### src/rtl/fetch_stage.sv
// Instruction fetch stage: issues one word request at a time to instruction
// memory and places the returned word into a registered fetch/decode slot.
// Optional feature macro: FETCH_MISALIGN_TRAP_EN (misaligned redirect trap).
module fetch_stage #(
    parameter logic [31:0] RESET_PC = 32'h0000_0000
) (
    input  logic        clk,
    input  logic        reset,
    output logic        imem_req_valid,
    input  logic        imem_req_ready,
    output logic [31:0] imem_addr,
    input  logic        imem_rsp_valid,
    input  logic [31:0] imem_rsp_data,
    input  logic        redirect_valid,
    input  logic [31:0] redirect_pc,
    output logic        fd_valid,
    input  logic        fd_ready,
    output logic [31:0] fd_pc,
    output logic [31:0] fd_instruction,
`ifdef FETCH_MISALIGN_TRAP_EN
    output logic [31:0] fd_next_pc,
    output logic        fd_misaligned
`else
    output logic [31:0] fd_next_pc
`endif
);

    typedef enum logic [1:0] {
        S_REQ   = 2'd0,
        S_WAIT  = 2'd1,
        S_DRAIN = 2'd2,
        S_TRAP  = 2'd3
    } state_t;

    localparam logic [31:0] NOP_INSN = 32'h0000_0013;

    state_t      state_q, state_d;
    logic [31:0] pc_q, pc_d;
    logic        fd_valid_q, fd_valid_d;
    logic [31:0] fd_pc_q, fd_pc_d;
    logic [31:0] fd_instr_q, fd_instr_d;
    logic [31:0] fd_next_pc_q, fd_next_pc_d;
    logic [31:0] redirect_tgt;
`ifdef FETCH_MISALIGN_TRAP_EN
    logic        fd_mis_q, fd_mis_d;
    logic        redirect_mis;

    // Misaligned targets are kept verbatim so the trap slot reports them.
    assign redirect_tgt = redirect_pc;
    assign redirect_mis = (redirect_pc[1:0] != 2'b00);
    assign fd_misaligned = fd_mis_q;
`else
    // Without the trap, the PC can only ever hold word-aligned addresses.
    assign redirect_tgt = redirect_pc & 32'hFFFF_FFFC;
`endif

    assign imem_addr      = pc_q;
    assign fd_valid       = fd_valid_q;
    assign fd_pc          = fd_pc_q;
    assign fd_instruction = fd_instr_q;
    assign fd_next_pc     = fd_next_pc_q;

    // Next-state, PC, slot update and request generation.
    always_comb begin
        state_d        = state_q;
        pc_d           = pc_q;
        fd_valid_d     = fd_valid_q;
        fd_pc_d        = fd_pc_q;
        fd_instr_d     = fd_instr_q;
        fd_next_pc_d   = fd_next_pc_q;
        imem_req_valid = 1'b0;
`ifdef FETCH_MISALIGN_TRAP_EN
        fd_mis_d       = fd_mis_q;
`endif

        // A consumed slot empties unless something below reloads it.
        if (fd_valid_q && fd_ready) begin
            fd_valid_d = 1'b0;
        end

        case (state_q)
            S_REQ: begin
                // Only fetch when the slot will be free to take the result.
                imem_req_valid = (!fd_valid_q || fd_ready) && !redirect_valid && !reset;
                if (imem_req_valid && imem_req_ready) begin
                    state_d = S_WAIT;
                end
            end
            S_WAIT: begin
                if (redirect_valid) begin
                    // Response (if any) belongs to the old path.
                    state_d = imem_rsp_valid ? S_REQ : S_DRAIN;
                end else if (imem_rsp_valid) begin
                    fd_valid_d   = 1'b1;
                    fd_pc_d      = pc_q;
                    fd_instr_d   = imem_rsp_data;
                    fd_next_pc_d = pc_q + 32'd4;
                    pc_d         = pc_q + 32'd4;
                    state_d      = S_REQ;
                end
            end
            S_DRAIN: begin
                // Swallow the one response still in flight.
                if (imem_rsp_valid) begin
                    state_d = S_REQ;
                end
            end
`ifdef FETCH_MISALIGN_TRAP_EN
            S_TRAP: begin
                // Present a single NOP tagged misaligned, then park.
                if (!fd_mis_q && !redirect_valid) begin
                    fd_valid_d   = 1'b1;
                    fd_pc_d      = pc_q;
                    fd_instr_d   = NOP_INSN;
                    fd_next_pc_d = pc_q + 32'd4;
                    fd_mis_d     = 1'b1;
                end
            end
`endif
            default: begin
                state_d = S_REQ;
            end
        endcase

        // Redirect wins over slot load and PC increment in every state.
        if (redirect_valid) begin
            pc_d       = redirect_tgt;
            fd_valid_d = 1'b0;
`ifdef FETCH_MISALIGN_TRAP_EN
            fd_mis_d   = 1'b0;
            if (redirect_mis) begin
                state_d = S_TRAP;
            end else if (state_q == S_TRAP) begin
                state_d = S_REQ;
            end
`endif
        end
    end

    // State, PC and fetch/decode slot registers.
    always_ff @(posedge clk) begin
        if (reset) begin
            state_q      <= S_REQ;
            pc_q         <= RESET_PC;
            fd_valid_q   <= 1'b0;
            fd_pc_q      <= 32'd0;
            fd_instr_q   <= 32'd0;
            fd_next_pc_q <= 32'd0;
`ifdef FETCH_MISALIGN_TRAP_EN
            fd_mis_q     <= 1'b0;
`endif
        end else begin
            state_q      <= state_d;
            pc_q         <= pc_d;
            fd_valid_q   <= fd_valid_d;
            fd_pc_q      <= fd_pc_d;
            fd_instr_q   <= fd_instr_d;
            fd_next_pc_q <= fd_next_pc_d;
`ifdef FETCH_MISALIGN_TRAP_EN
            fd_mis_q     <= fd_mis_d;
`endif
        end
    end

endmodule

### config.mk
export PLATFORM = asap7
export DESIGN_NAME = fetch_stage
export DESIGN_NICKNAME = d
export VERILOG_FILES = /design/src/rtl/fetch_stage.sv
export SDC_FILE = /design/constraint.sdc
export NUM_CORES = 1
export LEC_CHECK = 0
export BUFFER_PORTS_ARGS = -buffer_cell BUFx3_ASAP7_75t_R
export CELL_PAD_IN_SITES_DETAIL_PLACEMENT = 0
export CELL_PAD_IN_SITES_GLOBAL_PLACEMENT = 1
export CORE_MARGIN = 0.5
export CORE_UTILIZATION = 40
export CORNER = TC
export DETAILED_ROUTE_END_ITERATION = 16
export PLACE_DENSITY = 0.89
export SETUP_SLACK_MARGIN = 20.0
export SYNTH_ARGS = -nofsm -noshare
export SYNTH_HDL_FRONTEND = slang
export SYNTH_SLANG_ARGS = --single-unit
### constraint.sdc
# times in ps, capacitances in fF
create_clock -name clk -period 360 [get_ports clk]
set_input_delay 36 -clock clk [delete_from_list [all_inputs] [get_ports clk]]
set_output_delay 36 -clock clk [all_outputs]
set_load 5 [all_outputs]
Yosys cells after proc, flatten, opt, wreduce, memory -nomap -nowiden
Cells that the tools add are included.
{"block": "totals", "register_bits": 131, "input_bits": 70, "out_inout_bits": 130}
{"block": "classes", "n_addsub": 1, "n_eq_ne": 3, "n_mux": 12, "n_bitwise": 1, "reduce_logical": 15}
{"cell": "2-to-1 mux 32 bit", "count": 3}
{"cell": "adder 32 x 3 -> 32 bit, second input constant", "count": 1}
{"cell": "2-to-1 mux 2 bit", "count": 4}
{"cell": "case mux 2 bit (3 select lines)", "count": 1}
{"cell": "logical AND 1 bit", "count": 4}
{"cell": "2-to-1 mux 1 bit", "count": 4}
{"cell": "AND reduction 2 bit", "count": 2}
{"cell": "nonzero test 2 bit", "count": 2}
{"cell": "logical NOT 1 bit", "count": 3}
{"cell": "AND reduction 3 bit", "count": 1}
{"cell": "== test 2 x 1 -> 1 bit, second input constant", "count": 1}
{"cell": "== test 2 bit, second input constant", "count": 1}
{"cell": "logical NOT 2 bit", "count": 1}
{"cell": "!= test 2 bit, second input constant", "count": 1}
{"cell": "OR reduction 2 bit", "count": 1}
{"cell": "logical OR 1 bit", "count": 1}
{"cell": "inverter 1 bit", "count": 1}

Depth between registers and ports, before layout
Gate-level depths: netlist of the first run.
{"block": "logic_depth", "ltp_word": 7, "mapped_depth": 8}

Worst setup path before layout of the first run
No wires, ideal clock.
{"block": "synth_path", "path_kind": "reg-to-reg", "startpoint": "register pc_q[4] (netlist: imem_addr[4])", "endpoint": "register pc_q[25] (netlist: imem_addr[25])", "setup_time_ps": 20.8, "t_arrival_ps": 308.2, "path_slack_ps": 31.0, "stages_incl_launch_ff": 8, "synth_period_minus_slack_ps": 329.0, "path_cell_list": "DFFHQNx1 > OR5x1 > BUFx3 > OR4x1 > BUFx3 > OR4x1 > AO221x1 > NAND2x1"}
{"block": "synth_via", "elab_chain_len": 4}
{"element": "start, declared", "line": "38", "source": "logic [31:0] pc_q, pc_d;"}
{"element": "start signal, assigned", "line": "154", "source": "pc_q <= pc_d;"}
{"element": "adder 32 x 3 -> 32 bit", "line": "98", "source": "pc_d = pc_q + 32'd4;"}
{"element": "2-to-1 mux 32 bit", "line": "93", "source": "end else if (imem_rsp_valid) begin"}
{"element": "2-to-1 mux 32 bit", "line": "81", "source": "case (state_q)"}
{"element": "2-to-1 mux 32 bit", "line": "126", "source": "if (redirect_valid) begin"}
No other way between the ends. The select of a mux whose other input is x is not followed.
A chain may end at the register's enable or synchronous reset.

Worst setup path in the final report of the first run
{"block": "layout_path", "startpoint": "register pc_q[5] (netlist: imem_addr[5])", "endpoint": "register pc_q[31] (netlist: imem_addr[31])"}
The elaborated chain is that of the path after synthesis.

==> reports/results.ini, run 1 <==
[layout]
layout_common_cells=BUFx3, INVx1, DFFHQNx1, NAND2x1, OA211x2
insertedDiodeCount=0
nets=1031
postLayoutCoreUtil=0.5439
stdcell_count=1080
syn_to_final_growth_pct=34.10
final_common_cell=BUFx3
drive_gt1_frac=0.4763

[pwr]
seq_power_share=0.397
leakage_nw=124.7
power_mw=1.090
combPwrFrac=0.118
power_per_cell_area_mw_per_mm2=9390
power.internal_mw=0.8407
power.share.clock=0.485
ir_drop_uv=2944
p_sw_frac=0.2284
net-switching-power_mw=0.2489

[timing]
worst_pin_slew_ps=149.1
slew_violations=0
slew_headroom=0.5341
setup_tns_ps=0
fin_crit_sh=0.9204
clock_skew_ps=6.258
finalSetupViolCount=0
max_freq_mhz=3018
fin_crit_ps=331.3
worst_slack_ps=28.67
rsz0062_at_grt=no
hold_viol_final=0

[routing]
route.vias.total=7021
wl_per_cell_um=1.883
drt_wl_total_um=2034
ant_nets=0
drt_iter0_markers=108
drt-vias-per-instance=6.501
drc=0
dr.pass1.iters=4

[worst_setup_path]
start_kind=flop
worstPathArrival_ps=407
cp-end-kind=flop
critical_path_class=reg2reg
critPathMaxFanout=9
worstPathRequired_ps=435

[global_routing]
grt_max_degree=43
grt_overflow=0
grt_pass1_wl_um=3129
first_global_vias=6370
track_usage=0.09987

[floorplanning]
core_area_um2=213.4
rows=54
die_area_um2=246.8
start_util=0.4056
io_pins=200
die_y_um=15.71
die_w_um=15.71

[worst_hold_path]
hold_path_class=in2reg

[place]
dp_cells=993
dp_slack_ps=21.85
dp.final_hpwl_um=1490
gp_congestion=0.5395
io_buffer_count=191

[clocking]
clock_latency_ps=85
clk_pin_slew_worst_paths_ps=14
clockRootBuffer=BUFx4
htreeDepth=4
clkSinkCount=125
cts_tree=done
cts_buffers=17
clock_path_buffers=2
post-cts-setup-buffers=0

[yosys]
ys_warn_count=1
synth_area_um2=86.55
syn_avg_cell_area_um2=0.1216
synth_cell_types=28
ys_seq_area_frac=0.4212
synth_cells=712
ys_ff_latch=125

[flow_run]
maxCapViolCount=0

[status]
outcome=finished, final reports clean

timing repair:
action | 4_1_cts | 5_1_grt
endpoints found under the hold margin | 31 | 15
endpoints found under the setup margin | 0 | 2
hold buffers | 42 | 15
gates resized for setup | 0 | 1
state kept, by name (all words and copies together), names as in the netlist:
signal / count
fd_instruction: 32
state_q: 2
fd_valid: 1
fd_pc: 30
imem_addr: 30
fd_next_pc: 30
power by group through the flow:
stage / clock network (mW) / logic, mW / registers, mW
2_1_floorplan: 0 / 0.0746 / 0.446
3_3_place_gp: 0 / 0.118 / 0.445
3_5_place_dp: 0 / 0.119 / 0.445
4_1_cts: 0.531 / 0.127 / 0.432
5_1_grt: 0.544 / 0.134 / 0.432
6_report: 0.529 / 0.129 / 0.432
final timing paths:
check	from	endpoint	slack (ps)	cells after the start
min reg2reg	fd_next_pc[21]	fd_next_pc[21]	52	1
min	redirect_pc[22]	imem_addr[22]	3	5
max	imem_addr[5]	imem_addr[31]	29	5
max reg2reg	imem_addr[5]	imem_addr[31]	29	5
worst max-delay path: stages, from the launching register on:
cell	delay, ps
DFFHQNx1	53
OR5x1	75
OR4x1	65
OR4x2	65
AND4x1	28
OR4x1	33
cell families after synthesis:
logic type,after synthesis,share of synthesized area
other,1,0.0005054
AO/OA/AOI/OAI,167,0.2198
flip-flops,125,0.4212
AND/OR/NAND/NOR,212,0.2192
buffers and inverters,197,0.1208
XOR/XNOR,10,0.01853
layout make-up:
class,instances,area (um^2)
Inverter,138,6.051
Fill cell,1120,97.31
Multi-Input combinational cell,389,39.61
Timing Repair Buffer,284,24.25
Tap cell,108,3.149
Clock buffer,26,5.963
Tie cell,6,0.2624
Clock inverter,4,0.3208
Sequential cell,125,36.45
cells in the mapped netlist, drive strengths merged:
library cell	number	share of area
AND2	12	0.012
AND3	7	0.0071
AND4	1	0.0012
AO21	21	0.021
AO22	9	0.014
AO221	6	0.010
AO32	10	0.013
AOI21	15	0.020
AOI211	1	0.0020
AOI22	2	0.0034
BUF	59	0.051
DFFHQN	125	0.42
INV	138	0.070
NAND2	69	0.070
NOR2	26	0.026
OA21	19	0.022
OA211	66	0.089
OAI21	18	0.024
OR2	38	0.038
OR3	35	0.035
OR4	21	0.025
OR5	3	0.0040
TIELO	1	0.00051
XNOR2	10	0.019
metal layers:
metal,share of wire,wire (um),track usage,vias to the layer above
M6,0,0,0,0
M4,0.11,214,0.03436,131
M7,0,0,0,-
M2,0.40,816,0.2391,3643
M5,0.042,86,0.02978,0
M3,0.45,917,0.1864,436
M1,-,-,-,2811
per-stage QoR:
stage          hold WS [ps]  area, um^2
3_5_place_dp          52.36       105.6
5_1_grt             0.04869       116.1
2_1_floorplan         42.33       86.77
3_3_place_gp          52.19       105.6
4_1_cts               2.052       114.9
6_report              3.316       116.1
Power figures use the tool's default switching activity.
==> inputs of run 2 (changes only) <==
--- a/config.mk
+++ b/config.mk
@@ -9,10 +9,10 @@
 export CELL_PAD_IN_SITES_DETAIL_PLACEMENT = 0
 export CELL_PAD_IN_SITES_GLOBAL_PLACEMENT = 1
 export CORE_MARGIN = 0.5
-export CORE_UTILIZATION = 40
+export CORE_UTILIZATION = 36
 export CORNER = TC
 export DETAILED_ROUTE_END_ITERATION = 16
-export PLACE_DENSITY = 0.89
+export PLACE_DENSITY = 0.85
 export SETUP_SLACK_MARGIN = 20.0
 export SYNTH_ARGS = -nofsm -noshare
 export SYNTH_HDL_FRONTEND = slang
==> constraint.sdc (replaced) <==
# times in ps, capacitances in fF
create_clock -name clk -period 290 [get_ports clk]
set_input_delay 29 -clock clk [delete_from_list [all_inputs] [get_ports clk]]
set_output_delay 29 -clock clk [all_outputs]
set_load 5 [all_outputs]
==> reports/results.ini, run 2 (same netlist as run 1, synthesis figures left out) <==
[status]
outcome=finished, violations left  ; was finished, final reports clean
violations=setup timing

[worst_setup_path]
start_kind=flop  ; unchanged
worstPathRequired_ps=359  ; was 435 ps
critPathMaxFanout=7  ; was 9
crit_family=simple AND/OR/NAND/NOR gates  ; unchanged
slowest_stage=OR5x2  ; was OR5x1
cp-startpoint=imem_addr[3]  ; was imem_addr[5]
timing.rr.start=imem_addr[3]  ; was imem_addr[5]
path_cells=OR5x2 > OR4x1 > OR4x2 > XNOR2x2 > AO22x2  ; was OR5x1 > OR4x1 > OR4x2 > AND4x1 > OR4x1
slowest_delay_ps=67  ; was 75 ps
worstPathArrival_ps=368  ; was 407 ps
critical_path_class=reg2reg  ; unchanged
cp_num_buf_inv=0  ; unchanged
cp-end-kind=flop  ; unchanged

[clocking]
cts_buffers=17  ; unchanged
htreeDepth=4  ; unchanged
clk_pin_slew_worst_paths_ps=14  ; about the same
clockRootBuffer=BUFx4  ; unchanged
clock_latency_ps=84  ; was 85 ps
clkSinkCount=125  ; unchanged
cts_tree=done  ; unchanged
clock_path_buffers=2  ; unchanged

[floorplanning]
rows=57  ; was 54
die_area_um2=272.4  ; was 246.8 um^2
io_pins=200  ; unchanged
core_area_um2=237.7  ; was 213.4 um^2
die_y_um=16.51  ; was 15.71 um
start_util=0.3641  ; was 0.4056
die_w_um=16.51  ; was 15.71 um

[pwr]
power_per_cell_area_mw_per_mm2=10720  ; was 9390 mW/mm^2
ir_drop_uv=4028  ; was 2944 uV
leakage_nw=134.5  ; was 124.7 nW

[timing]
fin_crit_sh=1.029  ; was 0.9204
max_freq_mhz=3350  ; was 3018 MHz
worst_slack_ps=-8.533  ; was 28.67 ps
holdWs_ps=2.349  ; was 3.316 ps
hold_viol_final=0  ; unchanged
slew_violations=0  ; unchanged
slew_headroom=0.6845  ; was 0.5341
worst_pin_slew_ps=101.0  ; was 149.1 ps
rsz0062_at_grt=yes  ; was no
clock_skew_ps=5.187  ; was 6.258 ps
fin_crit_ps=298.5  ; was 331.3 ps
finalSetupViolCount=13  ; was 0

[layout]
syn_to_final_growth_pct=42.17  ; was 34.10%
largest_reg_flops=32  ; unchanged
layout_common_cells=BUFx3, INVx1, DFFHQNx1, BUFx2, NAND2x1  ; was BUFx3, INVx1, DFFHQNx1, NAND2x1, OA211x2
fill_cells=1225  ; was 1120
stdcell_count=1176  ; was 1080
drive_gt1_frac=0.5245  ; was 0.4763
design_area_um2=123.0  ; was 116.1 um^2
nets=1119  ; was 1031
final_common_cell=BUFx3  ; unchanged
insertedDiodeCount=0  ; unchanged

[global_routing]
busiest_layer=M2  ; unchanged
track_usage=0.09832  ; was 0.09987
grt_overflow=0  ; unchanged
use_m3=0.1959  ; was 0.1864
grt_use_m2=0.2300  ; was 0.2391
grt_max_degree=53  ; was 43
grt_pass1_wl_um=3361  ; was 3129 um
first_global_vias=6885  ; was 6370
use_m4=0.02567  ; was 0.03436

[worst_hold_path]
hold_path_class=in2reg  ; unchanged
holdCritStartpoint=redirect_pc[17]  ; was redirect_pc[22]

[place]
placedInstanceArea_um2=108.0  ; was 105.6 um^2
dp_cells=1022  ; was 993
gp_congestion=0.5323  ; was 0.5395
dp_slack_ps=-22.05  ; was 21.85 ps
io_buffer_count=191  ; unchanged
dp.final_hpwl_um=1562  ; was 1490 um

[routing]
drt-vias-per-instance=6.421  ; was 6.501
drt_wl_total_um=2201  ; was 2034 um
ant_nets=0  ; unchanged
drc=0  ; unchanged
drt_iter0_markers=131  ; was 108
route.vias.total=7551  ; was 7021
dr.pass1.iters=4  ; unchanged
wl_per_cell_um=1.872  ; was 1.883 um

[flow_run]
maxCapViolCount=0  ; unchanged

run 2: changes by cell type in the layout (fill, tap and decap cells not counted), sizes merged:
cell	previous run	this run
OR5	3	4
BUF	310	397
INV	142	144
run 2: tightest hold or removal path, stage by stage:
cell and delay (ps):
BUFx2 15, BUFx3 16, BUFx2 18, AOI22x1 9, AOI21x1 10
run 2: path summary, 6_finish.rpt:
| path | slack [ps] | depth (start not counted) | end |
|---|---|---|---|
| setup reg to reg | -9 | 5 | fd_next_pc[30] |
| hold reg to reg | 52 | 1 | fd_next_pc[15] |
| hold / removal | 2 | 5 | imem_addr[17] |
| setup / recovery | -9 | 5 | fd_next_pc[30] |
run 2: cell type report:
cell class	instances	area, um^2	share of cell area
tie cells	6	0.2624	0.002133
clock buffers	26	5.278	0.04290
multi-input cells	390	39.89	0.3242
repair buffers	371	31.30	0.2544
flip-flops and latches	125	36.46	0.2964
well taps	114	3.324	0.02702
inverters	138	6.051	0.04918
clock inverters	6	0.4666	0.003792
run 2: metal layers:
metal,vias to the layer above,routed length [um]
M3,463,1056
M5,0,78
M4,130,196
M7,-,0
M6,0,0
M1,2993,-
M2,3965,870
run 2: through the flow:
step                utilization  setup TNS (ps)  power (mW)
detailed placement       0.4542          -267.8      0.7040
global route             0.5177          -100.8       1.348
floorplan                     -          -451.9      0.6465
global placement         0.4542          -226.0      0.7038
CTS                      0.5142          -7.474       1.322
finish                   0.5177          -46.33       1.319
run 2: timing repair:
| action | 4_1_cts | 5_1_grt |
|---|---|---|
| hold buffers | 104 | 7 |
| pin swaps | 10 | 5 |
| endpoints found under the setup margin | 65 | 40 |
| gates resized for setup | 3 | 5 |
| setup buffers | 8 | 2 |
| endpoints found under the hold margin | 66 | 7 |
| cloned | 1 | 0 |
run 2: where the power goes:
| group | leakage [nW] | internal [mW] | total (mW) | switching (mW) |
|---|---|---|---|---|
| combinational | 98.5 | 0.0916 | 0.183 | 0.0917 |
| sequential | 27.6 | 0.528 | 0.535 | 0.00712 |
| clock | 8.41 | 0.385 | 0.601 | 0.216 |
| total | 135 | 1.00 | 1.32 | 0.315 |
==> inputs of run 3 (changes only) <==
--- a/config.mk
+++ b/config.mk
@@ -12,7 +12,7 @@
 export CORE_UTILIZATION = 36
 export CORNER = TC
 export DETAILED_ROUTE_END_ITERATION = 16
-export PLACE_DENSITY = 0.85
+export PLACE_DENSITY_LB_ADDON = 0.1
 export SETUP_SLACK_MARGIN = 20.0
 export SYNTH_ARGS = -nofsm -noshare
 export SYNTH_HDL_FRONTEND = slang
==> reports/results.ini, run 3 (same netlist as run 1, synthesis figures left out) <==
[pwr]
power_mw=1.236  ; was 1.319 mW
p_sw_frac=0.2674  ; was 0.2385
combPwrFrac=0.146  ; was 0.139
power.share.clock=0.421  ; was 0.455
power.internal_mw=0.9052  ; was 1.005 mW
leakage_nw=133.8  ; was 134.5 nW
ir_drop_uv=3627  ; was 4028 uV
net-switching-power_mw=0.3304  ; was 0.3146 mW
power_per_cell_area_mw_per_mm2=10130  ; was 10720 mW/mm^2
seq_power_share=0.433  ; was 0.406

[worst_setup_path]
worst_r2r_path_depth=6  ; was 5
critPathMaxFanout=10  ; was 7
rr_endpoint=fd_next_pc[28]  ; was fd_next_pc[30]
endpoint=fd_next_pc[28]  ; was fd_next_pc[30]
cp-startpoint=imem_addr[5]  ; was imem_addr[3]
r2r_setup_slack_ps=-8  ; was -9 ps
cp-end-kind=flop  ; unchanged
start_kind=flop  ; unchanged
path_cells=OR5x1 > OR4x1 > BUFx6f > OR3x1 > XNOR2x2 > AO22x1  ; was OR5x2 > OR4x1 > OR4x2 > XNOR2x2 > AO22x2
slowest_delay_ps=64  ; was 67 ps
critical_path_class=reg2reg  ; unchanged
timing.rr.start=imem_addr[5]  ; was imem_addr[3]
worstPathRequired_ps=358  ; was 359 ps
slowest_stage=OR5x1  ; was OR5x2
worstPathArrival_ps=367  ; was 368 ps

[clocking]
clock_latency_ps=84  ; about the same
clkSinkCount=125  ; unchanged
htreeDepth=4  ; unchanged
clk_pin_slew_worst_paths_ps=15  ; was 14 ps
cts_buffers=17  ; unchanged
clockRootBuffer=BUFx4  ; unchanged
cts_tree=done  ; unchanged
clock_path_buffers=2  ; unchanged

[floorplanning]
core_area_um2=237.7  ; unchanged
io_pins=200  ; unchanged
start_util=0.3641  ; unchanged
die_w_um=16.51  ; unchanged
die_area_um2=272.4  ; unchanged
die_y_um=16.51  ; unchanged
rows=57  ; unchanged

[layout]
largest_reg_flops=32  ; unchanged
final_common_cell=BUFx3  ; unchanged
insertedDiodeCount=0  ; unchanged
multi_input_area_um2=40.04  ; was 39.89 um^2
nets=1110  ; was 1119
stdcell_count=1167  ; was 1176
syn_to_final_growth_pct=41.00  ; was 42.17%
regArea_um2=36.45  ; was 36.46 um^2
layout_common_cells=BUFx3, INVx1, DFFHQNx1, BUFx2, NAND2x1  ; unchanged
drive_gt1_frac=0.5233  ; was 0.5245
postLayoutCoreUtil=0.5134  ; was 0.5177
fill_cells=1315  ; was 1225

[place]
dp_slack_ps=-8.793  ; was -22.05 ps
io_buffer_count=191  ; unchanged
dp_cells=1018  ; was 1022
dp.final_hpwl_um=1563  ; was 1562 um
gp_congestion=0.5406  ; was 0.5323

[routing]
drt_wl_total_um=2205  ; was 2201 um
wl_per_cell_um=1.889  ; was 1.872 um
drt-m2-wl_um=905  ; was 870 um
dr_wl_m4_um=169  ; was 196 um
drc=0  ; unchanged
dr.pass1.iters=4  ; unchanged
drt-vias-per-instance=6.313  ; was 6.421
wl_m3_um=1046  ; was 1056 um
ant_nets=0  ; unchanged
drt_iter0_markers=139  ; was 131
route.vias.total=7367  ; was 7551

[timing]
fin_crit_ps=298.2  ; was 298.5 ps
max_freq_mhz=3354  ; was 3350 MHz
hold_viol_final=0  ; unchanged
worst_slack_ps=-8.181  ; was -8.533 ps
slew_headroom=0.6086  ; was 0.6845
fin_crit_sh=1.028  ; was 1.029
worst_pin_slew_ps=125.2  ; was 101.0 ps
clock_skew_ps=5.527  ; was 5.187 ps
rsz0062_at_grt=yes  ; unchanged
slew_violations=0  ; unchanged
finalSetupViolCount=13  ; unchanged
holdWs_ps=3.931  ; was 2.349 ps

[flow_run]
maxCapViolCount=0  ; unchanged

[global_routing]
grt_overflow=0  ; unchanged
track_usage=0.09953  ; was 0.09832
grt_max_degree=66  ; was 53
grt_pass1_wl_um=3411  ; was 3361 um
first_global_vias=7087  ; was 6885

[status]
violations=setup timing  ; unchanged
outcome=finished, violations left  ; unchanged

[worst_hold_path]
hold_path_class=in2reg  ; unchanged
holdCritStartpoint=redirect_pc[20]  ; was redirect_pc[17]

run 3: worst min-delay path by stage:
stage | depth (start not counted) | slack (ps) | endpoint
3_3_place_gp | 1 | 52 | fd_next_pc[23]
5_1_grt | 4 | 0.07 | imem_addr[20]
6_report | 4 | 4 | imem_addr[20]
3_5_place_dp | 1 | 53 | fd_next_pc[24]
2_1_floorplan | 2 | 35 | imem_addr[5]
4_1_cts | 4 | 1 | imem_addr[28]
run 3: area by class of cell:
type,count,share of cell area
clock buffer,20,0.03118
clock inverter,12,0.008602
inverter,138,0.04970
multi-input combinational,389,0.3281
sequential,125,0.2987
tap,114,0.02724
tie,6,0.002151
timing repair buffer,363,0.2544
run 3: critical path: cells and delay by family (launching register included):
kind            cells  cell delay [ps]
compound gates      1               23
xor+xnor            1               32
buf+inv             1               24
flops               1               54
simple gates        3              147
run 3: stage by stage:
| stage | instance area (um^2) | TNS [ps] |
|---|---|---|
| finish | 122.0 | -45.03 |
| CTS | 120.9 | -40.91 |
| global placement | 107.7 | -19.28 |
| detailed placement | 107.7 | -31.97 |
| global route | 122.0 | -167.5 |
| floorplan | 87.01 | -451.9 |
run 3: timing repair:
item                                    CTS  global route
hold endpoints to repair                 70             3
gates resized for setup                   7            11
hold buffers                            102             3
pin swaps                                17            19
setup buffers                             8             4
endpoints found under the setup margin   37            58
run 3: power by group through the flow:
stage                     combinational [mW]  clock, mW  sequential, mW
final                                  0.181      0.521           0.535
after global placement                 0.152          0           0.551
after floorplan                       0.0932          0           0.553
after global routing                   0.188      0.546           0.534
after CTS                              0.179      0.527           0.535
after detailed placement               0.153          0           0.551
run 3: metal layers:
metal,up-vias,share of wire,global-route usage
M7,-,0,0
M4,124,0.077,0.02406
M1,2971,-,-
M2,3856,0.41,0.2349
M6,0,0,0
M3,416,0.47,0.1977
M5,0,0.039,0.02913
